--- src/rtl/multicycle_control_unit.sv ---
// Multicycle control sequencer: owns the control state register and drives
// every datapath strobe and mux select from the registered state.
// Handles the memory ready/wait handshake, a bounded memory timeout, and
// sticky HALT/ERROR terminal states.
// Ports: clk, reset (sync, active-high), opcode[5:0], mem_ready -> state[3:0],
//   1-bit strobes (pcWrite, pcWriteCond, memGetData, memRead, irWrite,
//   regWrite, aluSrcA, regTrackSelect), 2-bit selects (regWriteDataSelect,
//   aluSrcB, pcSrc), aluOP[ALUOP_W-1:0], halted, error, err_cause[1:0].
// Optional macro MCU_PERF_COUNT_EN adds instr_retired[31:0] and
//   stall_cycles[31:0] (saturating, frozen in HALT/ERROR).
module multicycle_control_unit #(
    parameter int ALUOP_W     = 4,
    parameter int MEM_TIMEOUT = 15,
    parameter int TO_W        = 4
) (
    input  logic               clk,
    input  logic               reset,
    input  logic [5:0]         opcode,
    input  logic               mem_ready,
    output logic [3:0]         state,
    output logic               pcWrite,
    output logic               pcWriteCond,
    output logic               memGetData,
    output logic               memRead,
    output logic               irWrite,
    output logic               regWrite,
    output logic               aluSrcA,
    output logic               regTrackSelect,
    output logic [1:0]         regWriteDataSelect,
    output logic [1:0]         aluSrcB,
    output logic [1:0]         pcSrc,
    output logic [ALUOP_W-1:0] aluOP,
    output logic               halted,
    output logic               error,
    output logic [1:0]         err_cause
`ifdef MCU_PERF_COUNT_EN
    ,
    output logic [31:0]        instr_retired,
    output logic [31:0]        stall_cycles
`endif
);

    localparam logic [3:0] S_IF      = 4'd0;
    localparam logic [3:0] S_RF      = 4'd1;
    localparam logic [3:0] S_IMM2    = 4'd2;
    localparam logic [3:0] S_ALU_R3  = 4'd3;
    localparam logic [3:0] S_ALU_RI3 = 4'd4;
    localparam logic [3:0] S_ALU4    = 4'd5;
    localparam logic [3:0] S_BR3     = 4'd6;
    localparam logic [3:0] S_MEM3    = 4'd7;
    localparam logic [3:0] S_LD4     = 4'd8;
    localparam logic [3:0] S_ST4     = 4'd9;
    localparam logic [3:0] S_LD5     = 4'd10;
    localparam logic [3:0] S_J3      = 4'd11;
    localparam logic [3:0] S_HALT    = 4'd12;
    localparam logic [3:0] S_ERROR   = 4'd13;

    localparam logic [3:0] ALU_ADD = 4'd0;

    localparam logic [1:0] CAUSE_ILLEGAL = 2'd1;
    localparam logic [1:0] CAUSE_TIMEOUT = 2'd2;

    // Last waiting count before the timeout fires; unused when MEM_TIMEOUT=0.
    localparam bit            TO_EN   = (MEM_TIMEOUT != 0);
    localparam logic [TO_W-1:0] TO_LAST = TO_W'(MEM_TIMEOUT - 1);

    logic [3:0]      state_q, state_d;
    logic [TO_W-1:0] to_cnt_q, to_cnt_d;
    logic            halted_q, halted_d;
    logic            error_q, error_d;
    logic [1:0]      cause_q, cause_d;
    logic            is_mem;
    logic [3:0]      aluop4;

    assign is_mem = (state_q == S_IF) || (state_q == S_LD4) ||
                    (state_q == S_ST4);

    always_comb begin
        state_d  = state_q;
        to_cnt_d = '0;
        halted_d = halted_q;
        error_d  = error_q;
        cause_d  = cause_q;

        case (state_q)
            S_IF: state_d = S_RF;
            S_RF: begin
                unique case (1'b1)
                    opcode[5:4] == 2'b00:  state_d = S_ALU_R3;
                    opcode[5:4] == 2'b01:  state_d = S_ALU_RI3;
                    opcode[5:3] == 3'b100: state_d = S_BR3;
                    opcode[5:3] == 3'b101: state_d = S_MEM3;
                    opcode == 6'b110000:   state_d = S_J3;
                    opcode == 6'b110001:   state_d = S_IMM2;
                    opcode == 6'b111111:   state_d = S_HALT;
                    default: begin
                        state_d = S_ERROR;
                        cause_d = CAUSE_ILLEGAL;
                    end
                endcase
            end
            S_IMM2:    state_d = S_IF;
            S_ALU_R3:  state_d = S_ALU4;
            S_ALU_RI3: state_d = S_ALU4;
            S_ALU4:    state_d = S_IF;
            S_BR3:     state_d = S_IF;
            S_MEM3:    state_d = opcode[2] ? S_ST4 : S_LD4;
            S_LD4:     state_d = S_LD5;
            S_ST4:     state_d = S_IF;
            S_LD5:     state_d = S_IF;
            S_J3:      state_d = S_IF;
            S_HALT:    state_d = S_HALT;
            S_ERROR:   state_d = S_ERROR;
            default:   state_d = S_IF;
        endcase

        // Memory states only advance on mem_ready; a ready in the final
        // counted cycle still wins over the timeout.
        if (is_mem && !mem_ready) begin
            if (TO_EN && (to_cnt_q == TO_LAST)) begin
                state_d = S_ERROR;
                cause_d = CAUSE_TIMEOUT;
            end else begin
                state_d  = state_q;
                to_cnt_d = to_cnt_q + 1'b1;
            end
        end

        if (state_d == S_HALT)  halted_d = 1'b1;
        if (state_d == S_ERROR) error_d  = 1'b1;
    end

    always_ff @(posedge clk) begin
        if (reset) begin
            state_q  <= S_IF;
            to_cnt_q <= '0;
            halted_q <= 1'b0;
            error_q  <= 1'b0;
            cause_q  <= 2'd0;
        end else begin
            state_q  <= state_d;
            to_cnt_q <= to_cnt_d;
            halted_q <= halted_d;
            error_q  <= error_d;
            cause_q  <= cause_d;
        end
    end

    always_comb begin
        pcWrite            = 1'b0;
        pcWriteCond        = 1'b0;
        memGetData         = 1'b0;
        memRead            = 1'b1;
        irWrite            = 1'b0;
        regWrite           = 1'b0;
        aluSrcA            = 1'b0;
        regWriteDataSelect = 2'd0;
        aluSrcB            = 2'd0;
        pcSrc              = 2'd0;
        aluop4             = ALU_ADD;

        case (state_q)
            S_IF: begin
                memGetData = 1'b1;
                irWrite    = mem_ready;
                pcWrite    = mem_ready;
                pcSrc      = 2'd2;
            end
            S_RF: aluSrcB = 2'd2;
            S_IMM2: begin
                regWriteDataSelect = 2'd2;
                regWrite           = 1'b1;
            end
            S_ALU_R3: begin
                aluSrcA = 1'b1;
                aluSrcB = 2'd1;
                aluop4  = opcode[3:0];
            end
            S_ALU_RI3: begin
                aluSrcA = 1'b1;
                aluSrcB = 2'd3;
                aluop4  = opcode[3:0];
            end
            S_ALU4: begin
                regWriteDataSelect = 2'd1;
                regWrite           = 1'b1;
            end
            S_BR3: begin
                pcWriteCond = 1'b1;
                aluSrcA     = 1'b1;
                aluSrcB     = 2'd1;
                aluop4      = {1'b1, opcode[2:0]};
            end
            S_MEM3: begin
                aluSrcA = 1'b1;
                aluSrcB = 2'd3;
            end
            S_ST4: memRead  = 1'b0;
            S_LD5: regWrite = 1'b1;
            S_J3: begin
                pcWrite = 1'b1;
                pcSrc   = 2'd1;
            end
            default: ;
        endcase
    end

    assign aluOP          = ALUOP_W'(aluop4);
    assign regTrackSelect = (opcode[5:3] == 3'b100) ||
                            (opcode[5:2] == 4'b1011);
    assign state          = state_q;
    assign halted         = halted_q;
    assign error          = error_q;
    assign err_cause      = cause_q;

`ifdef MCU_PERF_COUNT_EN
    logic [31:0] retired_q;
    logic [31:0] stall_q;
    logic        frozen;
    logic        mem_wait;

    assign frozen   = (state_q == S_HALT) || (state_q == S_ERROR);
    assign mem_wait = is_mem && !mem_ready;

    always_ff @(posedge clk) begin
        if (reset) begin
            retired_q <= '0;
            stall_q   <= '0;
        end else if (!frozen) begin
            if (state_q != S_IF && state_d == S_IF && retired_q != '1)
                retired_q <= retired_q + 32'd1;
            if (mem_wait && stall_q != '1)
                stall_q <= stall_q + 32'd1;
        end
    end

    assign instr_retired = retired_q;
    assign stall_cycles  = stall_q;
`endif

endmodule

--- config.mk ---
export PLATFORM = asap7
export DESIGN_NAME = multicycle_control_unit
export DESIGN_NICKNAME = d
export VERILOG_FILES = /design/src/rtl/multicycle_control_unit.sv
export SDC_FILE = /design/constraint.sdc
export NUM_CORES = 1
export LEC_CHECK = 0
export BUFFER_PORTS_ARGS = -buffer_cell BUFx2_ASAP7_75t_R
export CAP_MARGIN = 25
export CELL_PAD_IN_SITES_DETAIL_PLACEMENT = 1
export CELL_PAD_IN_SITES_GLOBAL_PLACEMENT = 1
export CORE_ASPECT_RATIO = 1.1
export CORE_MARGIN = 1
export CORE_UTILIZATION = 42
export CORNER = TC
export DETAILED_ROUTE_END_ITERATION = 16
export PLACE_DENSITY_LB_ADDON = 0.3
export REMOVE_ABC_BUFFERS = 1
export SLEW_MARGIN = 40
export SYNTH_ARGS = -nofsm -noshare
export SYNTH_HDL_FRONTEND = slang
export SYNTH_SLANG_ARGS = --single-unit
--- constraint.sdc ---
# times in ps, capacitances in fF
create_clock -name clk -period 380 [get_ports clk]
set_clock_uncertainty 10 [all_clocks]
set_input_delay 19 -clock clk [delete_from_list [all_inputs] [get_ports clk]]
set_output_delay 19 -clock clk [all_outputs]
set_load 2 [all_outputs]
==> results of run 1 <==
## repair_timing
item | CTS | global route
hold endpoints to repair | 2 | 0
hold buffers | 2 | 0
setup buffers | 0 | 0
## kinds of logic (layout without fill, tap and decap cells)
| logic type | after synthesis | after routing | synth area share, % |
|---|---|---|---|
| buf+inv | 21 | 56 | 11.9 |
| flops | 12 | 12 | 24.4 |
| fa+ha+maj | 1 | 1 | 0.916 |
| simple gates | 46 | 46 | 32.7 |
| xor+xnor | 2 | 2 | 2.24 |
| compound gates | 34 | 34 | 27.8 |
## metrics by stage
step	total power (uW)	hold WS (ps)	utilization, %	setup WS, ps
floorplan	199	3.71	-	80.5
global placement	249	31.5	53.3	76.1
detailed placement	251	31.4	53.3	70.7
CTS	276	12.1	54.8	36.6
global route	287	11.2	54.8	27.4
finish	275	11.5	54.8	35.6
## worst max-delay path: cells and delay by family (launching register included)
family / cells / cell delay, ps
buffers and inverters: 1 / 21
AO/OA/AOI/OAI: 1 / 28
flip-flops: 1 / 113
AND/OR/NAND/NOR: 4 / 110
## cell usage after synthesis, drive strengths merged, types with 2 or more instances
cell / number
AND2: 9
XOR2: 2
AO32: 3
AOI211: 4
OR4: 4
NAND2: 4
OR3: 4
AND3: 10
OAI21: 3
AO21: 9
OR2: 3
OA211: 7
NOR2: 5
OA21: 3
BUF: 7
AND4: 5
DFFHQN: 12
AOI21: 3
INV: 14
## layout make-up
cell class	count	area (sq um)
fillers	252	14.8
inverters	14	0.889
flip-flops and latches	12	3.50
well taps	44	1.28
repair buffers	38	2.80
clock buffers	4	0.335
multi-input cells	83	9.11
## power by group through the flow
stage	clock, uW	sequential (uW)	combinational (uW)
final	26.2	76.1	173
after global routing	28.5	77.2	181
after CTS	26.2	76.0	174
after detailed placement	0	77.9	173
after global placement	0	77.2	171
after floorplan	0	78.5	120
## per-layer routing
metal / share of wire, % / track usage, %
M7: 0 / 0
M6: 0 / 0
M5: 5.2 / 2.35
M4: 6.1 / 2.27
M3: 52 / 14.9
M2: 36 / 13.3
## registers in the layout, summed over array words and instances (netlist names)
signal and cells:
state 4, to_cnt_q 4, err_cause 2, error 1, halted 1
## final timing paths
path / start / to / slack [ps] / cells past startpoint
max: state[1]$_SDFF_PP0_ / aluOP[0] / 36 / 6
min reg2reg: halted$_SDFFE_PP0P_ / halted$_SDFFE_PP0P_ / 57 / 2
min: reset / state[3]$_SDFF_PP0_ / 12 / 4
max reg2reg: state[2]$_SDFF_PP0_ / halted$_SDFFE_PP0P_ / 73 / 6
==> metrics, run 1 <==
CTS tree done; Int Pwr 150 uW; Warnings, synthesis 1; Seq/Total Area, Yosys 24.4%; dpl hpwl 266 microns; wire per inst 1.69 microns; status completed; drt pass-1 iters 2; design area 17.9 sq um; Core Rows 22; setup violators final 0; Slew @ Worst Pin 137 ps; ys flop type DFFHQNx1; Mapped Cells 116; gr ovfl total 0; area share of the largest cell type after synthesis 24.4%; Rel. slew slack 57.0%; register bit total from synthesis 12; Resize count post-CTS 0; critical-path cell list NOR2x1 -> AND2x2 -> OA21x2 -> OR2x2 -> AND2x2 -> BUFx2; CP Max Fanout 10; WP data arrival 315 ps; diode count 0; Area growth syn-to-layout 25.1%; fin. max-slew vios 0; worst skew pair latency 43 ps; GPL Wtd Cong 0.509; DIE HEIGHT 8.12 microns; Leakage Power 0.0166 uW; most common cell after layout, fill and taps aside BUFx2; Clock transition at path regs 24 ps; core area 32.7 sq um; max incr delay on CP 113 ps; pwr/cell area 15,300 nW/um^2; drt drc 0; most frequent cell on the critical path AND2x2; clk buf depth 2; Tmin final 344 ps; combinational share of power 62.8%; most frequent cells in the layout 39 x BUFx2, 12 x DFFHQNx1, 10 x AND3x1, 9 x INVx1, 9 x AO21x1; clock power share 9.5%; synthesized area per cell 0.123 sq um; GRT Total Usage 6.83%; I/O Buffers 34; DR iter-0 viols 20; kind of critical path flop to primary output; clock tree root buffer cell BUFx2; Highest Clock Rate 2900 MHz; CTS buffer count 3; Post-Syn Area 14.3 sq um; synth top area cells DFFHQNx1 24%, AND3x1 6.1%, OA211x2 5.7%; DRT M2 WL 120 microns; Via density 6.05; first-pass GRT wire length 552 microns; largest net degree at the start of global routing 12; Min-Delay Path Class input port to flop; Critical-path top delay cell DFFHQNx1; Post-DP Area 17.4 sq um; peak supply drop 0.00804 V; DR vias 1,180; ratio of cells with drive above 1 in the final layout 53.0%; chip width 7.57 microns; unrepaired setup endpoints after global routing no; distinct cell type count after synthesis 38; vias in the first global route 1,223; WP data required 351 ps; leading area contributor after synthesis DFFHQNx1; dpl cells 189; Sequential Power Share 27.7%; Sink Count 12; TNS Setup 0 ps; Period Utilization, post-route 90.6%; final wirelength 329 microns; Max H-tree Level 1; non-filler cells, final 195; wire length on M4 20 microns; Sw Pwr 125 uW; Nets 161; Routed M3 length 170 microns; initial core utilization 43.8%; Ports 35; max_cap viols 0; Post-DRT Antenna Nets 0; CP Capture Type primary output; Worst setup SP type flop; ys async rst share 0%; final hold vios 0; Die ar. 61.5 sq um; Net Sw Frac 45.3%
Power figures use the tool's default switching activity.
==> run 2: changes to the inputs <==
--- a/config.mk
+++ b/config.mk
@@ -14,7 +14,9 @@
 export CORE_UTILIZATION = 42
 export CORNER = TC
 export DETAILED_ROUTE_END_ITERATION = 16
+export GPL_TIMING_DRIVEN = 0
 export PLACE_DENSITY_LB_ADDON = 0.3
+export RECOVER_POWER = 100
 export REMOVE_ABC_BUFFERS = 1
 export SLEW_MARGIN = 40
 export SYNTH_ARGS = -nofsm -noshare
==> run 2 against run 1 <==
Compared with the run above:
- final area down 2.6%
- first-iteration DRC count is 20% lower
- global-route usage decreased by 0.30 points
- critical path type unchanged
- critical endpoint unchanged
- highest routed layer unchanged
==> metrics, run 2 (synthesis gave the netlist of run 1 again) <==
status completed (unchanged); vias in the first global route 1,208 (was 1,223); worst skew pair latency 41 ps (was 43 ps); Resize count post-CTS 0 (unchanged); most common cell after layout, fill and taps aside BUFx2 (unchanged); CTS tree done (unchanged); final core utilization 53.3% (was 54.8%); Die ar. 61.5 sq um (unchanged); Critical-path top delay cell DFFHQNx1 (unchanged); Via density 5.98 (was 6.05); fin. max-slew vios 0 (unchanged); peak supply drop 0.00738 V (was 0.00804 V); most frequent cell on the critical path AND2x2 (unchanged); Nets 159 (was 161); Highest Clock Rate 2850 MHz (was 2900 MHz); Post-DP Area 17.3 sq um (was 17.4 sq um); final wirelength 313 microns (was 329 microns); core area 32.7 sq um (unchanged); CTS buffer count 3 (unchanged); gr ovfl total 0 (unchanged); max_cap viols 0 (unchanged); diode count 0 (unchanged); CP Capture Type primary output (unchanged); setup violators final 0 (unchanged); M2 Track Usage GR 12.9% (was 13.3%); grt peak-use layer M3 (unchanged); Area growth syn-to-layout 21.9% (was 25.1%); WP data arrival 322 ps (was 315 ps); I/O Buffers 34 (unchanged); M3 Track Usage GR 14.8% (was 14.9%); critical-path cell list NOR2x1 -> AND2x2 -> OA21x2 -> OR2x2 -> AND2x2 -> BUFx2 (unchanged); dpl hpwl 258 microns (was 266 microns); final hold vios 0 (unchanged); cell family with most CP delay flip-flops (unchanged); Worst setup SP type flop (unchanged); CP Max Fanout 10 (unchanged); Slew @ Worst Pin 148 ps (was 137 ps); Leakage Power 0.0160 uW (was 0.0166 uW); combined area of the multi-input logic cells 8.86 sq um (was 9.11 sq um); DIE HEIGHT 8.12 microns (unchanged); worst path bufs/invs 1 (unchanged); drt pass-1 iters 4 (was 2); clk buf depth 2 (unchanged); chip width 7.57 microns (unchanged); Clock transition at path regs 23 ps (was 24 ps); WP data required 351 ps (about the same); GRT Total Usage 6.53% (was 6.83%); DR vias 1,155 (was 1,180); Min-Delay Path Class input port to flop (unchanged); design area 17.5 sq um (was 17.9 sq um); max incr delay on CP 115 ps (was 113 ps); Max H-tree Level 1 (unchanged); most frequent cells in the layout 39 x BUFx2, 12 x DFFHQNx1, 11 x INVx1, 10 x AND3x1 (was 39 x BUFx2, 12 x DFFHQNx1, 10 x AND3x1, 9 x INVx1, 9 x AO21x1); M4 usage 2.54% (was 2.27%); Period Utilization, post-route 92.4% (was 90.6%); pwr/cell area 15,300 nW/um^2 (about the same); initial core utilization 43.8% (unchanged); largest net degree at the start of global routing 18 (was 12); GPL Wtd Cong 0.510 (was 0.509); Core Rows 22 (unchanged); Post-CTS Setup Bufs 0 (unchanged); Ports 35 (unchanged); clock tree root buffer cell BUFx2 (unchanged); unrepaired setup endpoints after global routing no (unchanged); Rel. slew slack 53.9% (was 57.0%); TNS Setup 0 ps (unchanged); register area 3.50 sq um (unchanged); ratio of cells with drive above 1 in the final layout 49.7% (was 53.0%); DR iter-0 viols 16 (was 20); number of fill cells 262 (was 252); Post-DRT Antenna Nets 0 (unchanged); kind of critical path flop to primary output (unchanged); first-pass GRT wire length 549 microns (was 552 microns); Tmin final 351 ps (was 344 ps); drt drc 0 (unchanged); wire per inst 1.62 microns (was 1.69 microns); Sink Count 12 (unchanged)
-- run 2: path summary, 6_finish.rpt --
| check | startpoint | end | slack, ps | cells past startpoint |
|---|---|---|---|---|
| worst min register to register | halted$_SDFFE_PP0P_ | halted$_SDFFE_PP0P_ | 58 | 2 |
| worst max-delay path | state[1]$_SDFF_PP0_ | aluOP[0] | 29 | 6 |
| worst max register to register | state[0]$_SDFF_PP0_ | error$_SDFFE_PP0P_ | 37 | 6 |
| worst min-delay path | reset | err_cause[1]$_SDFF_PP0_ | 1 | 3 |
-- run 2: metal layers --
metal | wire length, microns | up-vias
M7 | 0 | -
M6 | 0 | 0
M5 | 9 | 0
M4 | 20 | 21
M3 | 167 | 51
M2 | 115 | 600
M1 | - | 483
-- run 2: layout make-up --
class	instances	area share [%]
multi-input cells	83	50.8
flip-flops and latches	12	20.1
repair buffers	36	15.0
well taps	44	7.35
inverters	14	4.85
clock buffers	4	1.92
-- run 2: per-stage QoR --
step | worst slack [ps] | hold WS, ps | cells | total power [uW]
5_1_grt | 21.5 | 0.787 | 193 | 280
6_report | 28.7 | 1.28 | 193 | 267
3_5_place_dp | 56.5 | 30.9 | 187 | 248
2_1_floorplan | 80.5 | 3.71 | 109 | 199
4_1_cts | 31.1 | 0.588 | 193 | 273
3_3_place_gp | 62.2 | 30.3 | 187 | 245
-- run 2: report_power, final --
group	switching (uW)	total, uW	internal (uW)
Clock	12.7	25.5	12.9
Sequential	26.1	79.5	53.4
Combinational	82.8	162	79.2
Total	122	267	145
-- run 2: worst register-to-register path, stage delays in order (launching register included) --
cell and delay [ps]:
DFFHQNx1 97, INVx1 55, AND4x1 50, AND5x1 55
NOR2x2 22, OAI21x1 13, AO32x2 32
-- run 2: timing repair --
action	CTS	global route
endpoints found under the setup margin	0	0
hold buffers	2	0
endpoints found under the hold margin	2	0
